===== config.mk =====
export PLATFORM = ihp-sg13g2
export DESIGN_NAME = otp_disp_capture
export DESIGN_NICKNAME = d
export VERILOG_FILES = /design/src/rtl/otp_disp_capture.sv
export SDC_FILE = /design/constraint.sdc
export NUM_CORES = 1
export LEC_CHECK = 0
export BUFFER_PORTS_ARGS = -buffer_cell sg13g2_buf_2
export CORE_MARGIN = 20
export CORE_UTILIZATION = 64
export DETAILED_ROUTE_END_ITERATION = 10
export PLACE_DENSITY_LB_ADDON = 0.3
export RECOVER_POWER = 100
export SKIP_CTS_REPAIR_TIMING = 1
export SYNTH_ARGS = -nofsm -noshare
export SYNTH_HDL_FRONTEND = slang
export SYNTH_SLANG_ARGS = --single-unit

===== constraint.sdc =====
create_clock -name clk -period 5.26 [get_ports clk]
set_clock_uncertainty 0.2 [all_clocks]
set_input_delay 0.526 -clock clk [delete_from_list [all_inputs] [get_ports clk]]
set_output_delay 0.526 -clock clk [all_outputs]
set_load 0.05 [all_outputs]

===== src/rtl/otp_disp_capture.sv =====
// Capture side of the OTP display path: decodes the scanned seven-segment digits,
// qualifies them by stability and emits {otp,user} byte frames on a valid/ready port.
module otp_disp_capture #(
  parameter int STABLE_CYCLES = 4
) (
  input  logic       clk,
  input  logic       reset,
  input  logic [6:0] lfsr_out,
  input  logic [6:0] user_out,
  input  logic [1:0] an,
  output logic       frame_valid,
  input  logic       frame_ready,
  output logic [7:0] otp_byte,
  output logic [7:0] user_byte,
  output logic       match,
  output logic       seg_err,
  output logic [7:0] overrun_cnt
);

  localparam logic [7:0] STABLE_LAST = 8'(STABLE_CYCLES);
  localparam logic [7:0] STABLE_M1   = 8'(STABLE_CYCLES - 1);

  typedef enum logic [1:0] {WAIT_D0, WAIT_D1, EMIT} state_t;

  // Returns {valid, nibble} for an active-low segment pattern.
  function automatic logic [4:0] f_decode(input logic [6:0] seg_n);
    logic [6:0] seg;
    seg = ~seg_n;
    case (seg)
      7'h3F:   f_decode = {1'b1, 4'h0};
      7'h06:   f_decode = {1'b1, 4'h1};
      7'h5B:   f_decode = {1'b1, 4'h2};
      7'h4F:   f_decode = {1'b1, 4'h3};
      7'h66:   f_decode = {1'b1, 4'h4};
      7'h6D:   f_decode = {1'b1, 4'h5};
      7'h7D:   f_decode = {1'b1, 4'h6};
      7'h07:   f_decode = {1'b1, 4'h7};
      7'h7F:   f_decode = {1'b1, 4'h8};
      7'h6F:   f_decode = {1'b1, 4'h9};
      7'h77:   f_decode = {1'b1, 4'hA};
      7'h7C:   f_decode = {1'b1, 4'hB};
      7'h39:   f_decode = {1'b1, 4'hC};
      7'h5E:   f_decode = {1'b1, 4'hD};
      7'h79:   f_decode = {1'b1, 4'hE};
      7'h71:   f_decode = {1'b1, 4'hF};
      default: f_decode = 5'h00;
    endcase
  endfunction

  function automatic logic f_valid(input logic [6:0] seg_n);
    logic [4:0] d;
    d = f_decode(seg_n);
    return d[4];
  endfunction

  logic [1:0] r_an, r_an_prev;
  logic [6:0] r_lfsr, r_lfsr_prev, r_user, r_user_prev;
  logic [7:0] r_cnt;
  logic       r_seg_err;
  state_t     r_state;
  logic       r_frame_valid, r_match;
  logic [7:0] r_otp_byte, r_user_byte, r_overrun;

  logic [4:0] w_lfsr_dec, w_user_dec;
  logic       w_an_ok, w_smp_ok, w_same, w_accept;
  logic       w_pin_an_ok, w_pin_ok, w_pin_diff;
  logic       w_emit;
  logic [1:0] w_acc, w_got;
  logic [7:0] w_dig_otp, w_dig_user;

  assign w_lfsr_dec = f_decode(r_lfsr);
  assign w_user_dec = f_decode(r_user);
  assign w_an_ok    = (r_an == 2'b10) || (r_an == 2'b01);
  assign w_smp_ok   = w_an_ok & w_lfsr_dec[4] & w_user_dec[4];
  assign w_same     = ({r_an, r_lfsr, r_user} == {r_an_prev, r_lfsr_prev, r_user_prev});
  // Fires exactly once per stable run: on the step from STABLE-1 to STABLE.
  assign w_accept   = w_smp_ok & w_same & (r_cnt == STABLE_M1);

  // Error detection looks at the pins so the pulse lands one cycle after the bad
  // pattern appears; it re-fires only when the sampled pattern changes.
  assign w_pin_an_ok = (an == 2'b10) || (an == 2'b01);
  assign w_pin_ok    = f_valid(lfsr_out) & f_valid(user_out);
  assign w_pin_diff  = ({an, lfsr_out, user_out} != {r_an, r_lfsr, r_user});

  always_ff @(posedge clk or posedge reset) begin
    if (reset) begin
      r_an        <= '0;
      r_lfsr      <= '0;
      r_user      <= '0;
      r_an_prev   <= '0;
      r_lfsr_prev <= '0;
      r_user_prev <= '0;
      r_seg_err   <= 1'b0;
    end else begin
      r_an        <= an;
      r_lfsr      <= lfsr_out;
      r_user      <= user_out;
      r_an_prev   <= r_an;
      r_lfsr_prev <= r_lfsr;
      r_user_prev <= r_user;
      r_seg_err   <= w_pin_an_ok & ~w_pin_ok & w_pin_diff;
    end
  end

  always_ff @(posedge clk or posedge reset) begin
    if (reset)
      r_cnt <= '0;
    else if (!w_smp_ok)
      r_cnt <= '0;
    else if (!w_same)
      r_cnt <= 8'd1;
    else if (r_cnt != STABLE_LAST)
      r_cnt <= r_cnt + 8'd1;
  end

  genvar gi;
  for (gi = 0; gi < 2; gi++) begin : g_slot
    localparam logic [1:0] AN_SEL = (gi == 0) ? 2'b10 : 2'b01;
    logic [3:0] r_otp, r_usr;
    logic       r_got;

    assign w_acc[gi] = w_accept & (r_an == AN_SEL);

    always_ff @(posedge clk or posedge reset) begin
      if (reset) begin
        r_otp <= '0;
        r_usr <= '0;
        r_got <= 1'b0;
      end else if (w_acc[gi]) begin
        r_otp <= w_lfsr_dec[3:0];
        r_usr <= w_user_dec[3:0];
        r_got <= 1'b1;
      end
    end

    assign w_dig_otp[gi*4 +: 4]  = r_otp;
    assign w_dig_user[gi*4 +: 4] = r_usr;
    assign w_got[gi]             = r_got;
  end

  assign w_emit = (r_state == EMIT) & w_got[1];

  always_ff @(posedge clk or posedge reset) begin
    if (reset) begin
      r_state       <= WAIT_D0;
      r_frame_valid <= 1'b0;
      r_otp_byte    <= '0;
      r_user_byte   <= '0;
      r_match       <= 1'b0;
      r_overrun     <= '0;
    end else begin
      case (r_state)
        WAIT_D0: if (w_acc[0]) r_state <= WAIT_D1;
        WAIT_D1: if (w_acc[1] && w_got[0]) r_state <= EMIT;
        EMIT:    r_state <= WAIT_D0;
        default: r_state <= WAIT_D0;
      endcase

      // A handshake in the EMIT cycle frees the register, so the new frame loads.
      if (w_emit) begin
        if (!r_frame_valid || frame_ready) begin
          r_frame_valid <= 1'b1;
          r_otp_byte    <= w_dig_otp;
          r_user_byte   <= w_dig_user;
          r_match       <= (w_dig_otp == w_dig_user);
        end else if (r_overrun != 8'hFF) begin
          r_overrun <= r_overrun + 8'd1;
        end
      end else if (r_frame_valid && frame_ready) begin
        r_frame_valid <= 1'b0;
      end
    end
  end

  assign frame_valid = r_frame_valid;
  assign otp_byte    = r_otp_byte;
  assign user_byte   = r_user_byte;
  assign match       = r_match;
  assign seg_err     = r_seg_err;
  assign overrun_cnt = r_overrun;

endmodule


# Yosys cells after proc, flatten, opt, wreduce, memory -nomap -nowiden
# Index checks and enable logic that the tools add are counted.
dict set report word_totals {
  reg_bits 87
  latchBits 0
  mem_bits_rw 0
  romBits 0
  inputBits 19
  out_inout_bits 27
  elab_cells 143
  mem_count 0
}
dict set report classes {
  add_sub_neg 2
  multipliers 0
  n_div 0
  order_cmp 0
  eq_ne 80
  n_shift 0
  n_mux 13
  bitwise 16
  reduce_logical 12
}
# operator n
set ops {}
lappend ops {{equality test 7 bit (second input constant)} 48}
lappend ops {{case mux 5 bit (16 select lines)} 4}
lappend ops {{equality test 7 x 3 -> 1 bit (second input constant)} 8}
lappend ops {{equality test 7 x 6 -> 1 bit (second input constant)} 8}
lappend ops {{NOT 7 bit} 4}
lappend ops {{two-way mux 8 bit} 3}
lappend ops {{adder 8 x 1 -> 8 bit (second input constant)} 2}
lappend ops {{equality test 16 bit} 1}
lappend ops {{inequality test 16 bit} 1}
lappend ops {{bitwise AND 1 bit} 10}
lappend ops {{equality test 8 x 2 -> 1 bit (second input constant)} 1}
lappend ops {{equality test 8 bit} 1}
lappend ops {{inequality test 8 x 3 -> 1 bit (second input constant)} 1}
lappend ops {{inequality test 8 bit (second input constant)} 1}
lappend ops {{equality test 2 x 1 -> 1 bit (second input constant)} 3}
lappend ops {{equality test 2 bit (second input constant)} 3}
lappend ops {{AND reduction 2 bit} 3}
lappend ops {{two-way mux 2 bit} 2}
lappend ops {{inequality test 2 bit (second input constant)} 2}
lappend ops {{case mux 2 bit (2 select lines)} 1}
lappend ops {{logical OR 1 bit} 3}
lappend ops {{two-way mux 1 bit} 3}
lappend ops {{inequality test 3 x 2 -> 1 bit (second input constant)} 1}
lappend ops {{AND reduction 3 bit} 1}
lappend ops {{6 further kinds} 8}

# Longest topological paths before layout
# Gate-level depths: netlist of the first run.
dict set report depth {
  ltp_word 11
  ltp_mapped 9
  depth_no_buf 6
}

# Worst setup path before layout of the first run
# OpenSTA, ideal clock, no wires.
dict set report synth_path {
  path_type {input to register}
  from {in frame_ready}
  to {reg r_otp_byte[0], in the netlist otp_byte[0]}
  setup_ns 0.123
  arrival_ns 1.332
  required_ns 4.937
  path_slack_ns 3.605
  cell_stages 5
  n_path_buf 2
  cell_sequence {nand2b_1 -> nor2b_1 -> buf_1 -> buf_1 -> mux2_1}
}
dict set report synth_via {
  elab_chain_len 2
}
# item line
set synth_lines {}
lappend synth_lines {{from (decl)} 12} ;# input logic frame_ready,
lappend synth_lines {{logical OR 1 bit} 161} ;# if (!r_frame_valid || frame_ready) begin
lappend synth_lines {{AND reduction 2 bit (no line)} -}
lappend synth_lines {{to (signal assigned)} 163} ;# r_otp_byte <= w_dig_otp;
lappend synth_lines {{to (decl)} 62} ;# logic [7:0] r_otp_byte, r_user_byte, r_overrun;
# No other way between the ends.
# A chain may end at the register's enable or synchronous reset.

# Final worst setup path of the first run
dict set report layout_path {
  from {reg r_user[5]}
  to {reg g_slot[0].r_otp[2]}
}
dict set report layout_via {
  elab_chain_len 7
  elab_cells_between_ends 23
  classes_between {17 x eq/ne; 1 x mux; 5 x bitwise}
}
# item line
set layout_lines {}
lappend layout_lines {{from (decl)} 57} ;# logic [6:0] r_lfsr, r_lfsr_prev, r_user, r_user_prev;
lappend layout_lines {{from (signal assigned)} 97} ;# r_user <= user_out;
lappend layout_lines {{NOT 7 bit} 28} ;# seg = ~seg_n;
lappend layout_lines {{equality test 7 bit (tied with other cells)} 29} ;# case (seg)
lappend layout_lines {{case mux 5 bit (16 select lines)} 29}
lappend layout_lines {{bitwise AND 1 bit} 74} ;# assign w_smp_ok = w_an_ok & w_lfsr_dec[4] & w_user_dec[4];
lappend layout_lines {{bitwise AND 1 bit (*) (2 in series)} 77} ;# assign w_accept = w_smp_ok & w_same & (r_cnt == STABLE_M1);
lappend layout_lines {{bitwise AND 1 bit (*)} 122} ;# assign w_acc[gi] = w_accept & (r_an == AN_SEL);
lappend layout_lines {{to (signal assigned)} 130} ;# r_otp <= w_lfsr_dec[3:0];
lappend layout_lines {{to (decl)} 119} ;# logic [3:0] r_otp, r_usr;
# Mark *: on every way between the ends. The rest lies on a longest branch, timed or not.

==> flow_summary.json, run 1 <==
{
  "synth_top_area_cell": "dfrbpq_1",
  "dr_wl_metal3_mm": 5.66,
  "grt_pass1_vias": 3397,
  "ys_warn_count": 1,
  "leakagePower_nw": 272,
  "setup_viol": 0,
  "dp_hpwl_mm": 10.1,
  "stdcell_count": 521,
  "final_nets": 533,
  "rrSetupSlack_ns": 2.98,
  "final_common_cell": "dfrbpq_1",
  "cp-start-kind": "flip-flop",
  "r2r-start": "r_user[5]",
  "cp.depth": 8,
  "drv_fanout": 1,
  "hold_path.class": "reg2reg",
  "initial_core_util_pct": 66.6,
  "hp-start": "r_lfsr[0]",
  "finalWirelength_mm": 13.2,
  "pin_count": 46,
  "synth-seq-cells": 87,
  "cpLargestDelayFamily": "simple AND/OR/NAND/NOR gates",
  "synth.area.top_cells": "dfrbpq_1, xor2_1, mux2_1, nor4_1, nor2_1",
  "num_vias": 3380,
  "drt-wirelength-per-cell_um": 25.4,
  "synth.avg_cell_area_um2": 18.7,
  "drive_above_1_share_pct": 3.84,
  "holdPathEnd": "r_lfsr_prev[0]",
  "power_switching_uw": 221,
  "cts_tree": "built",
  "routabilityCongestion": 0.513,
  "drt_iter0_drc": 202,
  "cp.arrival_ns": 2.29,
  "power_density_nw_per_um2": 155,
  "swShare_pct": 16.1,
  "tightest_slew_ns": 0.318,
  "seqPwrFrac_pct": 65.4,
  "core_um2": 12400,
  "routedLengthmetal2_mm": 6.96,
  "violations": "fanout limit",
  "critPathBufInv": 2,
  "clk_pin_slew_ns": 0.03,
  "power_frac_comb_pct": 5.3,
  "first_pass_iters": 4,
  "drv_cap": 0,
  "antenna_found_initial": 0,
  "setup.worst_path.end_class": "flip-flop",
  "cp_cell_sequence": "buf_1 > xor2_1 > nor4_1 > nand4_1 > nor4_1 > and3_1 > buf_1 > mux2_1",
  "dr_wl_metal4_um": 580,
  "hold_depth": 0,
  "p_clk_share_pct": 29.3,
  "cp.required_ns": 5.28,
  "worstReg2RegEnd": "g_slot[0].r_otp[2]",
  "total_power_mw": 1.38,
  "crit_type": "reg2reg",
  "clock-sinks": 87,
  "synth_area_um2": 8270,
  "fmax_mhz": 439,
  "insertion_delay_ns": 0.33,
  "grt_max_degree": 17,
  "die_h_um": 154,
  "cpPeakStageDelay_ns": 0.32,
  "finalMaxSlewViolations": 0,
  "root_buffer": "buf_4",
  "drcViolationCount": 0,
  "synthCells": 443,
  "max_slew_margin_pct": 87.3,
  "period_needed_ns": 2.28,
  "tap_cells": 0,
  "grt_pass1_wl_mm": 21.5,
  "netlist.area_leader.share_pct": 51.5,
  "synthToLayoutAreaGrowth_pct": 7.46,
  "internal_power_mw": 1.16,
  "fin_crit_sh_pct": 43.3,
  "cts_made_buffers": 17,
  "dp_cells": 495,
  "setup_slack_ns": 2.98,
  "fill_cells": 564,
  "port_buffers": 45,
  "h-tree-depth": 4,
  "dp_slack_ns": 3.08,
  "die-area_um2": 23600,
  "grt-ovfl-total": 0,
  "r2r_cells": 8,
  "rows": 29,
  "ys_types": 28,
  "setup_tns_ns": 0,
  "ant_nets": 0,
  "clock_path_buffers": 2,
  "crit_fanout": 8,
  "avgViaCountPerCell": 6.49,
  "status": "complete, but fails checks",
  "die_x_um": 154,
  "rsz0062_at_grt": "no",
  "track_usage_pct": 7.87,
  "synth-seq-area-share_pct": 51.5,
  "synth_nets": 462,
  "crit_path_top_delay_cell": "nand4_1",
  "n_antenna_cell": 0,
  "final_cell_mix": "dfrbpq_1, buf_1, xor2_1",
  "hold_viol": 0,
  "ir_worst_vdd_v": 0.00206
}
-- registers in the layout, summed over array words and instances (netlist names) --
name / cells
r_an: 2
frame_valid: 1
g_slot.r_usr: 8
g_slot.r_got: 2
g_slot.r_otp: 8
overrun_cnt: 8
r_lfsr_prev: 7
r_lfsr: 7
r_an_prev: 2
r_cnt: 8
r_user: 7
otp_byte: 8
match: 1
seg_err: 1
r_user_prev: 7
r_state: 2
user_byte: 8
-- synth_stat cells --
master    number
buf_2          8
nand4_1       15
nor4_1        22
buf_8          7
nand3b_1       8
xor2_1        50
nand2b_1       8
inv_1         21
xnor2_1       10
a221oi_1       5
o21ai_1       18
buf_4          9
mux2_1        33
and4_1         2
or4_1          2
nor2b_1       13
or2_1          9
buf_1         10
nor2_1        30
nand2_1       19
nor3_1        19
and3_1         1
dfrbpq_1      87
nor4_2         2
and2_1         4
a21oi_1       18
nand3_1        8
a22oi_1        5
-- per-layer routing --
layer / GRT usage, % / up-vias / part of all wire (%)
Metal4: 0.408 / 3 / 4.4
Metal3: 11.7 / 96 / 43
Metal5: 0 / - / 0.091
Metal1: - / 1754 / -
Metal2: 20.5 / 1527 / 53
-- power by group through the flow --
| stage | clock [mW] | sequential, mW | combinational, mW |
|---|---|---|---|
| floorplan | 0 | 0.910 | 0.0600 |
| global placement | 0 | 0.909 | 0.0717 |
| detailed placement | 0 | 0.910 | 0.0747 |
| CTS | 0.410 | 0.901 | 0.0750 |
| global route | 0.434 | 0.901 | 0.0806 |
| finish | 0.403 | 0.901 | 0.0736 |
-- kinds of logic (layout without fill, tap and decap cells) --
| group | Yosys count | count (layout) | share of synthesized area (%) |
|---|---|---|---|
| simple gates | 162 | 162 | 18.5 |
| mux | 33 | 33 | 7.24 |
| flops | 87 | 87 | 51.5 |
| buf+inv | 55 | 133 | 6.72 |
| compound gates | 46 | 46 | 5.48 |
| xor+xnor | 60 | 60 | 10.5 |
-- worst max path at each step --
stage | startpoint | end | slack, ns
after floorplan | reset | frame_valid | 2.82
after global placement | r_lfsr[5] | g_slot[0].r_otp[3] | 3.17
after detailed placement | r_user[5] | g_slot[0].r_otp[2] | 3.08
after CTS | r_user[5] | g_slot[0].r_otp[2] | 3.07
after global routing | r_user[6] | g_slot[0].r_otp[1] | 2.91
final | r_user[5] | g_slot[0].r_otp[2] | 2.98
-- per-stage QoR --
stage	instance area (um^2)	util, %	hold slack [ns]
floorplan	8270	-	-0.00779
global placement	8530	68.7	0.0370
detailed placement	8530	68.7	0.0429
CTS	8970	72.3	0.0559
global route	8890	71.6	0.0623
finish	8890	71.6	0.0512
-- layout make-up --
type / count / area, um^2 / share of cell area, %
clock inverter: 9 / 49.0 / 0.551
multi-input combinational: 301 / 3440 / 38.7
timing repair buffer: 86 / 628 / 7.07
sequential: 87 / 4260 / 48.0
clock buffer: 17 / 392 / 4.41
inverter: 21 / 114 / 1.29
No activity file was read; power rests on OpenSTA's default activity.
==> run 2, diff against run 1 <==
Settings changed: CORE_UTILIZATION 64 to 53.
Clock period 5.26 ns to 2.09 ns, I/O delays scaled along.
==> run 2 against run 1 <==
Against the previous run: the run still ends with fanout limit unresolved; final cell count is 4.6% higher; count of clock-buffer cells in the layout is the same; sequential power grew to 2.5 times the previous value; global-route usage fell by 1.0 points; setup slack worse by 2.8 ns; utilization decreased by 10 points; sequential cell count unchanged; via count increased by 1.8%; fmax is 19% higher; register-to-register slack got worse by 2.8 ns; critical path depth did not move; wire length up 1.9%; largest power group unchanged; highest routed layer unchanged.
==> flow_summary.json, run 2 (synthesized netlist as in run 1, its figures left out) <==
{
  "critPathBufInv": 2,
  "dp_hpwl_mm": 9.98,
  "core_um2": 15000,
  "root_buffer": "buf_4",
  "avgViaCountPerCell": 6.31,
  "setup_viol": 0,
  "cpLargestDelayFamily": "simple AND/OR/NAND/NOR gates",
  "cp.required_ns": 2.11,
  "crit_path_top_delay_cell": "nand4_1",
  "multi_input_area_um2": 3450,
  "synthToLayoutAreaGrowth_pct": 11.7,
  "grt_pass1_vias": 3396,
  "grt-ovfl-total": 0,
  "drv_cap": 0,
  "antenna_found_initial": 0,
  "clock_path_buffers": 2,
  "finalMaxSlewViolations": 0,
  "dp_slack_ns": 0.208,
  "final_cell_mix": "dfrbpq_1, buf_1, xor2_1",
  "routedLengthmetal2_mm": 7.13,
  "crit_type": "reg2reg",
  "power_density_nw_per_um2": 377,
  "h-tree-depth": 4,
  "clock-sinks": 87,
  "violations": "fanout limit",
  "first_pass_iters": 4,
  "dr_wl_metal3_mm": 5.77,
  "final_nets": 557,
  "tap_cells": 0,
  "rows": 32,
  "seq_area_um2": 4260,
  "pin_count": 46,
  "cpPeakStageDelay_ns": 0.25,
  "routabilityCongestion": 0.501,
  "grt_max_degree": 17,
  "hold_path.class": "reg2reg",
  "finalWirelength_mm": 13.5,
  "clk_pin_slew_ns": 0.04,
  "grt_pass1_wl_mm": 21.3,
  "cp_cell_sequence": "buf_1 > xor2_1 > nor4_1 > nand4_1 > nor4_2 > and3_1 > buf_2 > mux2_1",
  "setup_slack_ns": 0.180,
  "die_h_um": 165,
  "n_antenna_cell": 0,
  "insertion_delay_ns": 0.33,
  "tightest_slew_ns": 0.386,
  "setup_tns_ns": 0,
  "cts_tree": "built",
  "drt-wirelength-per-cell_um": 24.7,
  "cts_made_buffers": 17,
  "initial_core_util_pct": 55.0,
  "dr_wl_metal4_um": 557,
  "track_usage_pct": 6.82,
  "port_buffers": 45,
  "crit_fanout": 8,
  "drive_above_1_share_pct": 4.40,
  "num_vias": 3441,
  "drt_iter0_drc": 183,
  "status": "complete, but fails checks",
  "setup.worst_path.end_class": "flip-flop",
  "fill_cells": 768,
  "period_needed_ns": 1.91,
  "max_slew_margin_pct": 84.6,
  "hold_viol": 0,
  "ir_worst_vdd_v": 0.00497,
  "fin_crit_sh_pct": 91.4,
  "leakagePower_nw": 415,
  "rsz0062_at_grt": "no",
  "drv_fanout": 1,
  "cp-start-kind": "flip-flop",
  "ant_nets": 0,
  "drcViolationCount": 0,
  "fmax_mhz": 524,
  "cp.arrival_ns": 1.93,
  "die_x_um": 165,
  "die-area_um2": 27200
}
[run 2: changes by cell type in the layout (fill, tap and decap cells not counted)]
cell           delta
dlygate4sd3_1    +18
buf_2             +3
buf_1             +3
nor4_2            +1
nor4_1            -1
[run 2: worst paths after layout]
kind / slack [ns] / startpoint / cells after the start / endpoint
setup / recovery: 0.18 / r_user[6] / 8 / g_slot[0].r_usr[0]
hold / removal: 0.05 / r_lfsr[5] / 0 / r_lfsr_prev[5]
setup reg to reg: 0.18 / r_user[6] / 8 / g_slot[0].r_usr[0]
hold reg to reg: 0.05 / r_lfsr[5] / 0 / r_lfsr_prev[5]
max in group asynchronous: 0.71 / reset / 6 / otp_byte[1]
min in group asynchronous: 0.35 / reset / 3 / overrun_cnt[2]
[run 2: worst register-to-register path, delay by kind of cell, from the launching register on]
family | cells | stage delay, ns
multiplexers | 1 | 0.19
XOR/XNOR | 1 | 0.10
flip-flops | 1 | 0.24
buffers and inverters | 2 | 0.33
AND/OR/NAND/NOR | 4 | 0.75
[run 2: routing by layer]
layer	part of all wire [%]	global-route usage (%)	up-vias
Metal5	0.045	0	-
Metal4	4.1	0.0508	2
Metal3	43	10.7	108
Metal2	53	17.3	1541
Metal1	-	-	1790
[run 2: where the power goes]
part | switching, mW | internal [mW]
Clock | 0.422 | 0.590
Combinational | 0.115 | 0.0900
Sequential | 0.0206 | 2.25
Total | 0.557 | 2.93
[run 2: stage by stage]
| stage | std cells | total power [mW] | hold WS, ns | util, % | cell area [um^2] |
|---|---|---|---|---|---|
| after global routing | 545 | 3.59 | 0.0686 | 61.4 | 9240 |
| after global placement | 501 | 2.47 | 0.0345 | 57.1 | 8590 |
| final | 545 | 3.49 | 0.0514 | 61.4 | 9240 |
| after floorplan | 443 | 2.44 | -0.00779 | - | 8270 |
| after CTS | 527 | 3.49 | -0.221 | 60.1 | 9030 |
| after detailed placement | 501 | 2.48 | 0.0489 | 57.1 | 8590 |
[run 2: layout make-up]
cell class	count	share of cell area [%]
Clock buffer	17	4.24
Sequential cell	87	46.1
Timing Repair Buffer	110	10.5
Inverter	21	1.24
Clock inverter	9	0.530
Multi-Input combinational cell	301	37.4
